File: src/rtl/ca_pkg.sv
`default_nettype none
// ============================================================================
// Module   : ca_pkg
// Purpose  : Shared types and constants for the elementary cellular automaton
//            rule engine: boundary-mode encoding, FSM state encoding and the
//            Wolfram rule width.
// Ports    : none (package)
// Revision : 1.0  initial release
// ============================================================================
package ca_pkg;

   localparam int RULE_W = 8;

   typedef enum logic [1:0] {
      BND_ZERO = 2'd0,
      BND_ONE  = 2'd1,
      BND_WRAP = 2'd2,
      BND_RSVD = 2'd3
   } boundary_e;

   typedef enum logic [1:0] {
      IDLE = 2'd0,
      RUN  = 2'd1,
      DONE = 2'd2
   } state_e;

endpackage : ca_pkg
`default_nettype wire

File: src/rtl/ca_rule_engine_if.sv
`default_nettype none
// ============================================================================
// Module   : ca_rule_engine_if
// Purpose  : Control/status bundle of the rule engine.
// Ports    : cfg_rule, cfg_boundary, cfg_halt_fixed  - run configuration
//            load_valid, load_state, load_ready       - initial-state load
//            start, num_gens                          - run request
//            busy, done, fixed_point, gen_count,
//            state_out                                - status / result
//            modport master : the controlling agent
//            modport slave  : the rule engine
// Revision : 1.0  initial release
// ============================================================================
interface ca_rule_engine_if #(
   parameter int N_CELLS = 16,
   parameter int GEN_W   = 16
);
   import ca_pkg::*;

   logic [RULE_W-1:0]  cfg_rule;
   logic [1:0]         cfg_boundary;
   logic               cfg_halt_fixed;
   logic               load_valid;
   logic [N_CELLS-1:0] load_state;
   logic               load_ready;
   logic               start;
   logic [GEN_W-1:0]   num_gens;
   logic               busy;
   logic               done;
   logic               fixed_point;
   logic [GEN_W-1:0]   gen_count;
   logic [N_CELLS-1:0] state_out;

   modport master (
      output cfg_rule, cfg_boundary, cfg_halt_fixed,
      output load_valid, load_state, start, num_gens,
      input  load_ready, busy, done, fixed_point, gen_count, state_out
   );

   modport slave (
      input  cfg_rule, cfg_boundary, cfg_halt_fixed,
      input  load_valid, load_state, start, num_gens,
      output load_ready, busy, done, fixed_point, gen_count, state_out
   );

endinterface : ca_rule_engine_if
`default_nettype wire

File: src/rtl/ca_cell_rule.sv
`default_nettype none
// ============================================================================
// Module   : ca_cell_rule
// Purpose  : Next-state function of a single cell: the 3-bit neighbourhood
//            {left,self,right} selects one bit of the 8-bit Wolfram rule.
// Ports    : rule_i  [7:0] rule table
//            left_i, self_i, right_i  neighbourhood
//            next_o  next value of this cell
// Revision : 1.0  initial release
// ============================================================================
module ca_cell_rule
   import ca_pkg::*;
(
   input  wire logic [RULE_W-1:0] rule_i,
   input  wire logic              left_i,
   input  wire logic              self_i,
   input  wire logic              right_i,
   output logic                   next_o
);

   assign next_o = rule_i[{left_i, self_i, right_i}];

endmodule : ca_cell_rule
`default_nettype wire

File: src/rtl/ca_rule_engine.sv
`default_nettype none
// ============================================================================
// Module   : ca_rule_engine
// Purpose  : N-cell one-dimensional elementary cellular automaton. Loads an
//            initial state, then evolves it one generation per clock under a
//            latched Wolfram rule and boundary mode, for a requested number
//            of generations or until a fixed point is reached.
// Ports    : clk  system clock, rising edge
//            rst  asynchronous active-high reset
//            bus  ca_rule_engine_if.slave (config, load, start, status)
// Revision : 1.0  initial release
// ============================================================================
module ca_rule_engine
   import ca_pkg::*;
#(
   parameter int N_CELLS = 16,
   parameter int GEN_W   = 16
) (
   input  wire logic       clk,
   input  wire logic       rst,
   ca_rule_engine_if.slave bus
);

   state_e             fsm_q;
   logic [RULE_W-1:0]  rule_q;
   boundary_e          bnd_q;
   logic               halt_q;
   logic [GEN_W-1:0]   target_q;
   logic [GEN_W-1:0]   gen_count_q;
   logic [N_CELLS-1:0] state_out_q;
   logic               load_ready_q;
   logic               busy_q;
   logic               done_q;
   logic               fixed_q;

   logic               left_edge;
   logic               right_edge;
   logic [N_CELLS+1:0] ext_state;
   logic [N_CELLS-1:0] state_d;
   logic [GEN_W-1:0]   gen_count_d;
   logic               last_gen;
   logic               at_fixed;

   // Neighbours seen beyond the ends of the register.
   always_comb begin
      left_edge  = 1'b0;
      right_edge = 1'b0;
      case (bnd_q)
         BND_ONE: begin
            left_edge  = 1'b1;
            right_edge = 1'b1;
         end
         BND_WRAP: begin
            left_edge  = state_out_q[0];
            right_edge = state_out_q[N_CELLS-1];
         end
         default: begin
            left_edge  = 1'b0;
            right_edge = 1'b0;
         end
      endcase
   end

   // Padding with the edge bits lets every cell use the same indexing:
   // cell i sees ext_state[i+2:i] as {left, self, right}.
   assign ext_state = {left_edge, state_out_q, right_edge};

   generate
      for (genvar gi = 0; gi < N_CELLS; gi++) begin : g_cell
         ca_cell_rule u_cell (
            .rule_i  (rule_q),
            .left_i  (ext_state[gi+2]),
            .self_i  (ext_state[gi+1]),
            .right_i (ext_state[gi]),
            .next_o  (state_d[gi])
         );
      end
   endgenerate

   // gen_count_q stays below target_q while running, so the increment
   // cannot wrap even when the target is the all-ones value.
   assign gen_count_d = gen_count_q + GEN_W'(1);
   assign last_gen    = (gen_count_d == target_q);
   assign at_fixed    = halt_q && (state_d == state_out_q);

   always_ff @(posedge clk or posedge rst) begin
      if (rst) begin
         fsm_q        <= IDLE;
         rule_q       <= '0;
         bnd_q        <= BND_ZERO;
         halt_q       <= 1'b0;
         target_q     <= '0;
         gen_count_q  <= '0;
         state_out_q  <= '0;
         load_ready_q <= 1'b1;
         busy_q       <= 1'b0;
         done_q       <= 1'b0;
         fixed_q      <= 1'b0;
      end else begin
         case (fsm_q)
            IDLE: begin
               if (bus.load_valid && load_ready_q) begin
                  state_out_q <= bus.load_state;
               end
               if (bus.start) begin
                  rule_q       <= bus.cfg_rule;
                  bnd_q        <= boundary_e'(bus.cfg_boundary);
                  halt_q       <= bus.cfg_halt_fixed;
                  target_q     <= bus.num_gens;
                  gen_count_q  <= '0;
                  fixed_q      <= 1'b0;
                  load_ready_q <= 1'b0;
                  if (bus.num_gens == '0) begin
                     fsm_q  <= DONE;
                     done_q <= 1'b1;
                  end else begin
                     fsm_q  <= RUN;
                     busy_q <= 1'b1;
                  end
               end
            end
            RUN: begin
               state_out_q <= state_d;
               gen_count_q <= gen_count_d;
               if (last_gen || at_fixed) begin
                  fsm_q  <= DONE;
                  busy_q <= 1'b0;
                  done_q <= 1'b1;
                  if (at_fixed) begin
                     fixed_q <= 1'b1;
                  end
               end
            end
            DONE: begin
               fsm_q        <= IDLE;
               done_q       <= 1'b0;
               load_ready_q <= 1'b1;
            end
            default: begin
               fsm_q        <= IDLE;
               busy_q       <= 1'b0;
               done_q       <= 1'b0;
               load_ready_q <= 1'b1;
            end
         endcase
      end
   end

   assign bus.load_ready  = load_ready_q;
   assign bus.busy        = busy_q;
   assign bus.done        = done_q;
   assign bus.fixed_point = fixed_q;
   assign bus.gen_count   = gen_count_q;
   assign bus.state_out   = state_out_q;

endmodule : ca_rule_engine
`default_nettype wire

File: src/flat_wrapper.sv
// flat-port wrapper written by rule: the top's interface ports become plain ports
module ca_rule_engine_flat import ca_pkg::*;
#(
   parameter int N_CELLS = 16,
   parameter int GEN_W   = 16
)
  (clk, rst, bus_cfg_rule, bus_cfg_boundary, bus_cfg_halt_fixed, bus_load_valid, bus_load_state, bus_start, bus_num_gens, bus_load_ready, bus_busy, bus_done, bus_fixed_point, bus_gen_count, bus_state_out);
  ca_rule_engine_if #(.N_CELLS(N_CELLS), .GEN_W(GEN_W)) bus_i ();
  input  wire logic clk;
  input  wire logic rst;
  input wire logic [$bits(bus_i.cfg_rule)-1:0] bus_cfg_rule;
  input wire logic [$bits(bus_i.cfg_boundary)-1:0] bus_cfg_boundary;
  input wire logic [$bits(bus_i.cfg_halt_fixed)-1:0] bus_cfg_halt_fixed;
  input wire logic [$bits(bus_i.load_valid)-1:0] bus_load_valid;
  input wire logic [$bits(bus_i.load_state)-1:0] bus_load_state;
  input wire logic [$bits(bus_i.start)-1:0] bus_start;
  input wire logic [$bits(bus_i.num_gens)-1:0] bus_num_gens;
  output wire logic [$bits(bus_i.load_ready)-1:0] bus_load_ready;
  output wire logic [$bits(bus_i.busy)-1:0] bus_busy;
  output wire logic [$bits(bus_i.done)-1:0] bus_done;
  output wire logic [$bits(bus_i.fixed_point)-1:0] bus_fixed_point;
  output wire logic [$bits(bus_i.gen_count)-1:0] bus_gen_count;
  output wire logic [$bits(bus_i.state_out)-1:0] bus_state_out;
  assign bus_i.cfg_rule = bus_cfg_rule;
  assign bus_i.cfg_boundary = bus_cfg_boundary;
  assign bus_i.cfg_halt_fixed = bus_cfg_halt_fixed;
  assign bus_i.load_valid = bus_load_valid;
  assign bus_i.load_state = bus_load_state;
  assign bus_i.start = bus_start;
  assign bus_i.num_gens = bus_num_gens;
  assign bus_load_ready = bus_i.load_ready;
  assign bus_busy = bus_i.busy;
  assign bus_done = bus_i.done;
  assign bus_fixed_point = bus_i.fixed_point;
  assign bus_gen_count = bus_i.gen_count;
  assign bus_state_out = bus_i.state_out;
  ca_rule_engine #(.N_CELLS(N_CELLS), .GEN_W(GEN_W)) u_core (.clk(clk), .rst(rst), .bus(bus_i));
endmodule
File: config.mk
export PLATFORM = asap7
export DESIGN_NAME = ca_rule_engine_flat
export DESIGN_NICKNAME = d
export VERILOG_FILES = /design/src/rtl/ca_pkg.sv /design/src/rtl/ca_rule_engine_if.sv /design/src/rtl/ca_cell_rule.sv /design/src/rtl/ca_rule_engine.sv /design/src/flat_wrapper.sv
export SDC_FILE = /design/constraint.sdc
export NUM_CORES = 1
export LEC_CHECK = 0
export CAP_MARGIN = 10
export CORE_ASPECT_RATIO = 1.2
export CORE_MARGIN = 1.5
export CORE_UTILIZATION = 35
export CORNER = TC
export CTS_BUF_LIST = BUFx2_ASAP7_75t_R BUFx4_ASAP7_75t_R BUFx8_ASAP7_75t_R
export DETAILED_ROUTE_END_ITERATION = 6
export DONT_BUFFER_PORTS = 1
export SYNTH_ARGS = -nofsm -noshare
export SYNTH_HDL_FRONTEND = slang
export SYNTH_SLANG_ARGS = --single-unit
File: constraint.sdc
# times in ps, capacitances in fF
create_clock -name clk -period 530 [get_ports clk]
set_clock_uncertainty 20 [all_clocks]
set_input_delay 26.5 -clock clk [delete_from_list [all_inputs] [get_ports clk]]
set_output_delay 26.5 -clock clk [all_outputs]
set_load 2 [all_outputs]
==> results_dict.tcl, run 1 <==
set metrics [dict create \
    hold_path_class "in -> reg" \
    core_um2 229 \
    grt_pass1_wl_um 3470 \
    num_rows 61 \
    cts_tree "built" \
    yosys_most_used_dff "DFFASRHQNx1" \
    synthCells 643 \
    seqPwrFrac_pct 25.8 \
    whs_path_depth 4 \
    maxCapViolCount 0 \
    dr.pass1.iters 4 \
    nets 868 \
    tns_ps 0 \
    drt_wl_total_um 2310 \
    dieArea_um2 333 \
    drt_iter0_drc 239 \
    setup_ws_ps 74.5 \
    grt_util_all_layers_pct 8.29 \
    port_buffers 0 \
    critPathKind "reg -> reg" \
    dp_slack_ps 79.4 \
    rr_worst_depth 8 \
    min_period_over_period_pct 85.9 \
    cts_sinks 65 \
    fp.dieW_um 16.9 \
    ys_ff_latch 65 \
    drv_slew 0 \
    grt-ovfl-total 0 \
    grt_pass1_vias 6471 \
    syn_area_um2 81.2 \
    leakage_nw 68.4 \
    async_flop_share_pct 100 \
    vias_per_cell 7.37 \
    drive_above_1_share_pct 48.2 \
    arrival_ps 482 \
    sw_frac_of_total_pct 43.6 \
    yosys_warnings 1 \
    die_y_um 19.7 \
    area_growth_pct 18.8 \
    vias 6988 \
    clock-root-buffer "BUFx4" \
    wl_per_cell_um 2.44 \
    ys_seq_area_share_pct 30.4 \
    cell_internal_pwr_mw 0.762 \
    min_to "u_core.bus.state_out[0]" \
    finalHoldViolations 0 \
    nFillCells 1170 \
    dp_hpwl_um 1600 \
    final_cell_mix "BUFx2, NAND2x1, DFFASRHQNx1, TIEHIx1, OA21x2" \
    crit_fanout 9 \
    vdd_drop_max_v 0.00324 \
    clockBufferDepth 2 \
    r2r_start "u_core.rule_q[5]" \
    grt_max_degree 31 \
    place_congestion 0.588 \
    antennaDiodeCount 0 \
    clkPwrFrac_pct 7.0 \
    drc_errors 0 \
    drtAntennaViolNets 0 \
    r2r_slack_ps 74 \
    power.switching_mw 0.590 \
    pwr-share-comb_pct 67.1 \
    cp-start-kind "flip-flop" \
    start_util_pct 35.5 \
    required_ps 556 \
    fmax_mhz 2200 \
    status "finished clean" \
    io_pins 83 \
    path_clk_slew_ps 22 \
    mostFrequentLayoutCell "BUFx2" \
    r2r_end "u_core.bus.done" \
    power_mw 1.35 \
    tritoncts.num_buffers 9 \
    powerDensity_mw_per_mm2 14000 \
    rsz0062_at_grt "false" \
    min_period_ps 456 \
    tightest_slew_ps 238 \
    syn_area_per_cell_um2 0.126 \
    setup_violations 0 \
    hold_start "bus_load_state[0]" \
    cp-end-kind "flip-flop" \
    synthDistinctLibCells 42 \
    h-tree-depth 3 \
    max_slew_margin_pct 25.5 \
    clk-insertion-delay-late_ps 65 \
]
## flip-flops by register name (all words and copies together) (netlist names)
register,cells
u_core.bus.fixed_point,1
u_core.bus.busy,1
u_core.bus.gen_count,16
u_core.target_q,16
u_core.fsm_q,2
u_core.rule_q,8
u_core.bus.load_ready,1
u_core.halt_q,1
u_core.bnd_q,2
u_core.bus.state_out,16
u_core.bus.done,1
## what timing repair did
action	CTS	global route
gates resized for setup	0	0
hold buffers	157	9
setup buffers	0	0
endpoints found under the hold margin	93	9
## how the worst max path moves through the flow
stage	start	end	slack (ps)	depth (start not counted)
6_report	u_core.rule_q[5]	u_core.bus.done	74	8
5_1_grt	u_core.rule_q[5]	u_core.bus.done	68	8
4_1_cts	u_core.rule_q[5]	u_core.bus.done	81	8
3_5_place_dp	u_core.rule_q[5]	u_core.bus.done	79	8
3_3_place_gp	u_core.rule_q[5]	u_core.bus.done	82	8
2_1_floorplan	u_core.rule_q[3]	u_core.bus.done	135	9
## power groups by stage
stage          logic, mW  registers [mW]  clock network [mW]
2_1_floorplan      0.836           0.264                   0
3_3_place_gp       0.797           0.351                   0
3_5_place_dp       0.803           0.352                   0
4_1_cts            0.900           0.348              0.0959
5_1_grt            0.945           0.356               0.101
6_report           0.907           0.349              0.0953
## synthesized netlist by cell type (2+ instances only)
library cell | number | share of area, %
NOR3x1 | 4 | 0.79
AND3x1 | 20 | 2.2
BUFx6f | 2 | 0.36
OA31x2 | 2 | 0.54
NAND2x1 | 78 | 8.4
AOI21x1 | 7 | 1.0
AOI221x1 | 2 | 0.50
AOI211x1 | 4 | 0.86
OR2x2 | 18 | 1.9
DFFASRHQNx1 | 65 | 30
XOR2x2 | 3 | 0.59
OR5x1 | 5 | 0.72
BUFx3 | 8 | 0.86
OA211x2 | 56 | 8.0
XNOR2x2 | 26 | 5.1
AND2x2 | 15 | 1.6
AO21x1 | 45 | 4.9
BUFx2 | 64 | 5.7
NOR2x1 | 11 | 1.2
AO222x2 | 2 | 0.43
XNOR2x1 | 2 | 0.43
OR4x1 | 11 | 1.4
OA222x2 | 11 | 2.4
AO221x1 | 6 | 1.1
INVx1 | 52 | 2.8
INVx2 | 4 | 0.29
AO32x1 | 3 | 0.43
OR3x1 | 24 | 2.6
AND5x1 | 3 | 0.43
OAI21x1 | 14 | 2.0
AND4x1 | 4 | 0.50
OA21x2 | 62 | 7.8
## per-stage QoR
stage	area [um^2]	util [%]	hold slack [ps]	std cells
6_report	96.4	42.2	2.61	948
5_1_grt	96.4	42.2	0.0948	948
4_1_cts	95.7	41.9	-14.4	939
3_5_place_dp	82.9	36.3	17.4	766
3_3_place_gp	82.9	36.3	17.4	766
2_1_floorplan	84.0	-	17.2	707
## worst max-delay path: stages, from the launching register on
cell and delay, ps:
DFFASRHQNx1 113, INVx2 47, OA211x2 46, OR4x1 46, AND3x1 22, OR4x1 36, OR5x1 46, OR3x1 40
AOI211x1 17
## layer usage
metal / global-route usage [%] / wire length [um] / vias up
M3: 18.1 / 1210 / 487
M4: 2.87 / 275 / 66
M2: 16.9 / 753 / 3886
M7: 0 / 0 / -
M5: 2.24 / 73 / 0
M1: - / - / 2549
M6: 0 / 0 / 0
## layout make-up
| class | count | area (um^2) | share of cell area [%] |
|---|---|---|---|
| multi-input cells | 447 | 48.3 | 50.1 |
| clock buffers | 13 | 1.21 | 1.26 |
| inverters | 56 | 2.52 | 2.62 |
| repair buffers | 177 | 13.1 | 13.6 |
| well taps | 122 | 3.56 | 3.69 |
| tie cells | 65 | 2.84 | 2.95 |
| flip-flops and latches | 65 | 24.6 | 25.6 |
| clock inverters | 3 | 0.204 | 0.212 |
## cell families (layout without fill, tap and decap cells)
logic type / Yosys count / count (layout) / share of synthesized area (%)
AOI/OAI and AO/OA: 221 / 221 / 31.3
and+or+nand+nor: 195 / 195 / 22.1
buffers and inverters: 130 / 249 / 10.1
DFF: 65 / 65 / 30.4
xor gates and xnor gates: 31 / 31 / 6.16
other: 1 / 65 / 0.0539
Note: power is estimated with default switching activity, not from simulation.
==> run 2: changes to the inputs <==
--- a/config.mk
+++ b/config.mk
@@ -5,6 +5,7 @@
 export SDC_FILE = /design/constraint.sdc
 export NUM_CORES = 1
 export LEC_CHECK = 0
+export BUFFER_PORTS_ARGS = -buffer_cell BUFx2_ASAP7_75t_R
 export CAP_MARGIN = 10
 export CORE_ASPECT_RATIO = 1.2
 export CORE_MARGIN = 1.5
@@ -12,7 +13,6 @@
 export CORNER = TC
 export CTS_BUF_LIST = BUFx2_ASAP7_75t_R BUFx4_ASAP7_75t_R BUFx8_ASAP7_75t_R
 export DETAILED_ROUTE_END_ITERATION = 6
-export DONT_BUFFER_PORTS = 1
 export SYNTH_ARGS = -nofsm -noshare
 export SYNTH_HDL_FRONTEND = slang
 export SYNTH_SLANG_ARGS = --single-unit
==> results_dict.tcl, run 2 (synthesis results as in run 1) <==
set metrics [dict create \
    fmax_mhz 2260 \
    vias 6860 \
    tritoncts.num_buffers 9 \
    grt-ovfl-total 0 \
    fin_area_um2 98.6 \
    dr.pass1.iters 4 \
    antennaDiodeCount 0 \
    crit_fanout 9 \
    clk-insertion-delay-late_ps 64 \
    drt_wl_total_um 2190 \
    cts_sinks 65 \
    grt_pass1_vias 6215 \
    drv_slew 0 \
    path_clk_slew_ps 20 \
    rsz0062_at_grt "false" \
    final_cells 977 \
    dp_slack_ps 90.7 \
    max_slew_margin_pct 26.0 \
    mostFrequentLayoutCell "BUFx2" \
    setup_ws_ps 88.1 \
    start_util_pct 35.5 \
    clock-root-buffer "BUFx4" \
    tightest_slew_ps 237 \
    grt_max_degree 48 \
    hold_path_class "in -> async" \
    io_pins 83 \
    critPathKind "reg -> reg" \
    die_y_um 19.7 \
    leakage_nw 70.7 \
    drive_above_1_share_pct 49.9 \
    core_um2 229 \
    area_growth_pct 21.5 \
    h-tree-depth 3 \
    drtAntennaViolNets 0 \
    grt_util_all_layers_pct 7.91 \
    num_rows 61 \
    drt_iter0_drc 182 \
    port_buffers 82 \
    status "finished clean" \
    place_congestion 0.560 \
    clockBufferDepth 2 \
    finalHoldViolations 0 \
    drc_errors 0 \
    powerDensity_mw_per_mm2 13400 \
    dieArea_um2 333 \
    cts_tree "built" \
    grt_pass1_wl_um 3320 \
    cp-start-kind "flip-flop" \
    maxCapViolCount 0 \
    vdd_drop_max_v 0.00296 \
    min_period_ps 442 \
    cp-end-kind "flip-flop" \
    fp.dieW_um 16.9 \
    cts_resized 0 \
    placed_area_um2 89.1 \
    nets 900 \
    wl_per_cell_um 2.25 \
    dp_hpwl_um 1560 \
    final_cell_mix "BUFx2, NAND2x1, DFFASRHQNx1, TIEHIx1, OA21x2" \
    dp.cells 851 \
    min_period_over_period_pct 83.4 \
    arrival_ps 469 \
    tns_ps 0 \
    setup_violations 0 \
    holdWs_ps 1.45 \
    required_ps 557 \
    vias_per_cell 7.02 \
]
==> run 2: cell types whose count changed in the layout (fill, tap and decap cells not counted) <==
cell,previous run,this run
BUFx8,0,1
INVx3,2,0
BUFx2,170,197
BUFx3,10,14
BUFx6f,1,0
==> run 2: worst max-delay path: stages, from the launching register on <==
cell and delay [ps]:
DFFASRHQNx1 89, OR4x2 68, OR4x1 72, XNOR2x1 36
OA21x2 21, OA211x2 36, NAND3x1 20, OA31x2 35
AO221x2 30
==> run 2: final timing paths <==
kind	from	to	slack (ps)	depth (start not counted)
min reg2reg	u_core.bus.fixed_point	u_core.bus.fixed_point	39	1
max	u_core.bus.gen_count[1]	u_core.bus.busy	88	8
max in group asynchronous	rst	u_core.bus.gen_count[12]	372	4
max reg2reg	u_core.bus.gen_count[1]	u_core.bus.busy	88	8
min in group clk	bus_load_state[4]	u_core.bus.state_out[4]	3	4
min	rst	u_core.target_q[2]	1	3
==> run 2: through the flow <==
step                power [mW]  utilization (%)
CTS                       1.32             42.9
finish                    1.32             43.1
global route              1.37             43.1
global placement          1.19             39.0
detailed placement        1.19             39.0
floorplan                 1.10                -
==> run 2: repair_timing <==
action / in CTS / in global routing
hold buffers: 105 / 8
hold endpoints to repair: 75 / 8
setup buffers: 0 / 0
==> run 2: layout make-up <==
cell class | count | area, um^2
tie | 65 | 2.84
inverter | 56 | 2.52
clock buffer | 12 | 1.24
clock inverter | 1 | 0.0583
sequential | 65 | 24.6
timing repair buffer | 209 | 15.4
multi-input combinational | 447 | 48.3
fill | 1240 | 130
tap | 122 | 3.56
==> run 2: metal layers <==
layer / vias up / wire (um) / GRT usage, %
M7: - / 0 / 0
M6: 0 / 0 / 0
M5: 0 / 66 / 2.13
M4: 60 / 177 / 1.95
M3: 367 / 1140 / 16.8
M2: 3823 / 813 / 17.5
M1: 2610 / - / -
==> run 2: where the power goes <==
| part | switching [mW] | internal (mW) | total, mW | leakage [nW] |
|---|---|---|---|---|
| Combinational | 0.406 | 0.483 | 0.889 | 57.8 |
| Clock | 0.0511 | 0.0409 | 0.0921 | 1.50 |
| Sequential | 0.116 | 0.223 | 0.338 | 11.4 |
| Total | 0.572 | 0.747 | 1.32 | 70.7 |
==> run 3: changes to the inputs <==
==> constraint.sdc (replaced) <==
# times in ps, capacitances in fF
create_clock -name clk -period 400 [get_ports clk]
set_clock_uncertainty 20 [all_clocks]
set_input_delay 20 -clock clk [delete_from_list [all_inputs] [get_ports clk]]
set_output_delay 20 -clock clk [all_outputs]
set_load 2 [all_outputs]
==> results_dict.tcl, run 3 (synthesis results as in run 1) <==
set metrics [dict create \
    rsz0062_at_grt "true" \
    power_mw 1.92 \
    cts_sinks 65 \
    h-tree-depth 3 \
    holdWs_ps 3.83 \
    dieArea_um2 333 \
    dp_hpwl_um 1660 \
    rr_worst_depth 8 \
    dr.pass1.iters 4 \
    path_clk_slew_ps 24 \
    setup_violations 0 \
    placed_area_um2 93.6 \
    die_y_um 19.7 \
    final_cell_mix "BUFx2, NAND2x1, DFFASRHQNx1, TIEHIx1, OA21x2" \
    num_rows 61 \
    min_period_over_period_pct 99.1 \
    arrival_ps 425 \
    critPathKind "reg -> reg" \
    setup_ws_ps 3.49 \
    antennaDiodeCount 0 \
    maxCapViolCount 0 \
    powerDensity_mw_per_mm2 18300 \
    io_pins 83 \
    nets 961 \
    clockBufferDepth 2 \
    start_util_pct 35.5 \
    cts_tree "built" \
    tns_ps 0 \
    hold_path_class "in -> async" \
    tritoncts.num_buffers 9 \
    min_period_ps 397 \
    mostFrequentLayoutCell "BUFx2" \
    wl_per_cell_um 2.19 \
    clock-root-buffer "BUFx4" \
    drt_iter0_drc 200 \
    area_growth_pct 29.5 \
    core_um2 229 \
    status "finished clean" \
    vias 7223 \
    cp-start-kind "flip-flop" \
    clk-insertion-delay-late_ps 65 \
    leakage_nw 80.4 \
    drive_above_1_share_pct 54.0 \
    vdd_drop_max_v 0.00417 \
    finalHoldViolations 0 \
    max_slew_margin_pct 61.1 \
    grt_util_all_layers_pct 8.29 \
    cp-end-kind "flip-flop" \
    required_ps 428 \
    crit_fanout 7 \
    drt_wl_total_um 2280 \
    place_congestion 0.574 \
    grt-ovfl-total 0 \
    grt_max_degree 39 \
    fp.dieW_um 16.9 \
    vias_per_cell 6.94 \
    dp_slack_ps -11.3 \
    drc_errors 0 \
    tightest_slew_ps 124 \
    fmax_mhz 2520 \
    fin_area_um2 105 \
    nFillCells 1275 \
    port_buffers 82 \
    grt_pass1_wl_um 3500 \
    drtAntennaViolNets 0 \
    drv_slew 0 \
    grt_pass1_vias 6557 \
]
-- run 3: cell count changes in the layout (fill, tap and decap cells not counted), sizes merged --
cell / previous run / this run
BUF: 221 / 281
INV: 57 / 61
-- run 3: final timing paths --
kind,from,to,slack [ps]
worst min register to register,u_core.bus.fixed_point,u_core.bus.fixed_point,38
worst max register to register,u_core.bus.gen_count[0],u_core.bus.busy,3
min in group clk,bus_start,u_core.bus.done,4
max in group asynchronous,rst,u_core.bus.gen_count[14],270
worst min-delay path,rst,u_core.bus.load_ready,4
worst max-delay path,u_core.bus.gen_count[0],u_core.bus.busy,3
-- run 3: timing repair --
item,in CTS,in global routing
cloned,0,0
hold endpoints to repair,76,0
pin swaps,1,9
setup buffers,1,8
gates resized for setup,1,4
hold buffers,123,0
endpoints found under the setup margin,3,5
-- run 3: stage by stage --
step / instances / utilization [%]
2_1_floorplan: 707 / -
3_3_place_gp: 893 / 40.9
3_5_place_dp: 893 / 40.9
4_1_cts: 1033 / 45.6
5_1_grt: 1041 / 46.0
6_report: 1041 / 46.0
-- run 3: worst max-delay path, stage by stage, from the launching register on --
cell,delay [ps]
DFFASRHQNx1,67
OR4x2,59
OR4x2,67
XNOR2x1,32
OA21x2,20
OA211x2,36
NAND3x1,14
OA31x2,34
AO221x2,28
-- run 3: area by class of cell --
type	instances	area [um^2]	area share, %
clock inverters	5	0.350	0.333
tie cells	65	2.84	2.70
clock buffers	11	1.27	1.21
flip-flops and latches	65	24.6	23.4
repair buffers	270	21.5	20.5
inverters	56	2.57	2.44
well taps	122	3.56	3.38
multi-input cells	447	48.4	46.0
-- run 3: layer usage --
layer	vias to the layer above	wire (um)	track usage [%]	share of wire (%)
M1	2735	-	-	-
M4	54	182	1.86	8.0
M3	398	1220	18.3	53
M2	4036	823	17.8	36
M7	-	0	0	0
M5	0	61	1.98	2.7
M6	0	0	0	0
-- run 3: power by group --
part / switching (mW) / total, mW / internal (mW)
registers: 0.0784 / 0.373 / 0.295
clock network: 0.0784 / 0.140 / 0.0614
logic: 0.649 / 1.41 / 0.762
total: 0.806 / 1.92 / 1.12
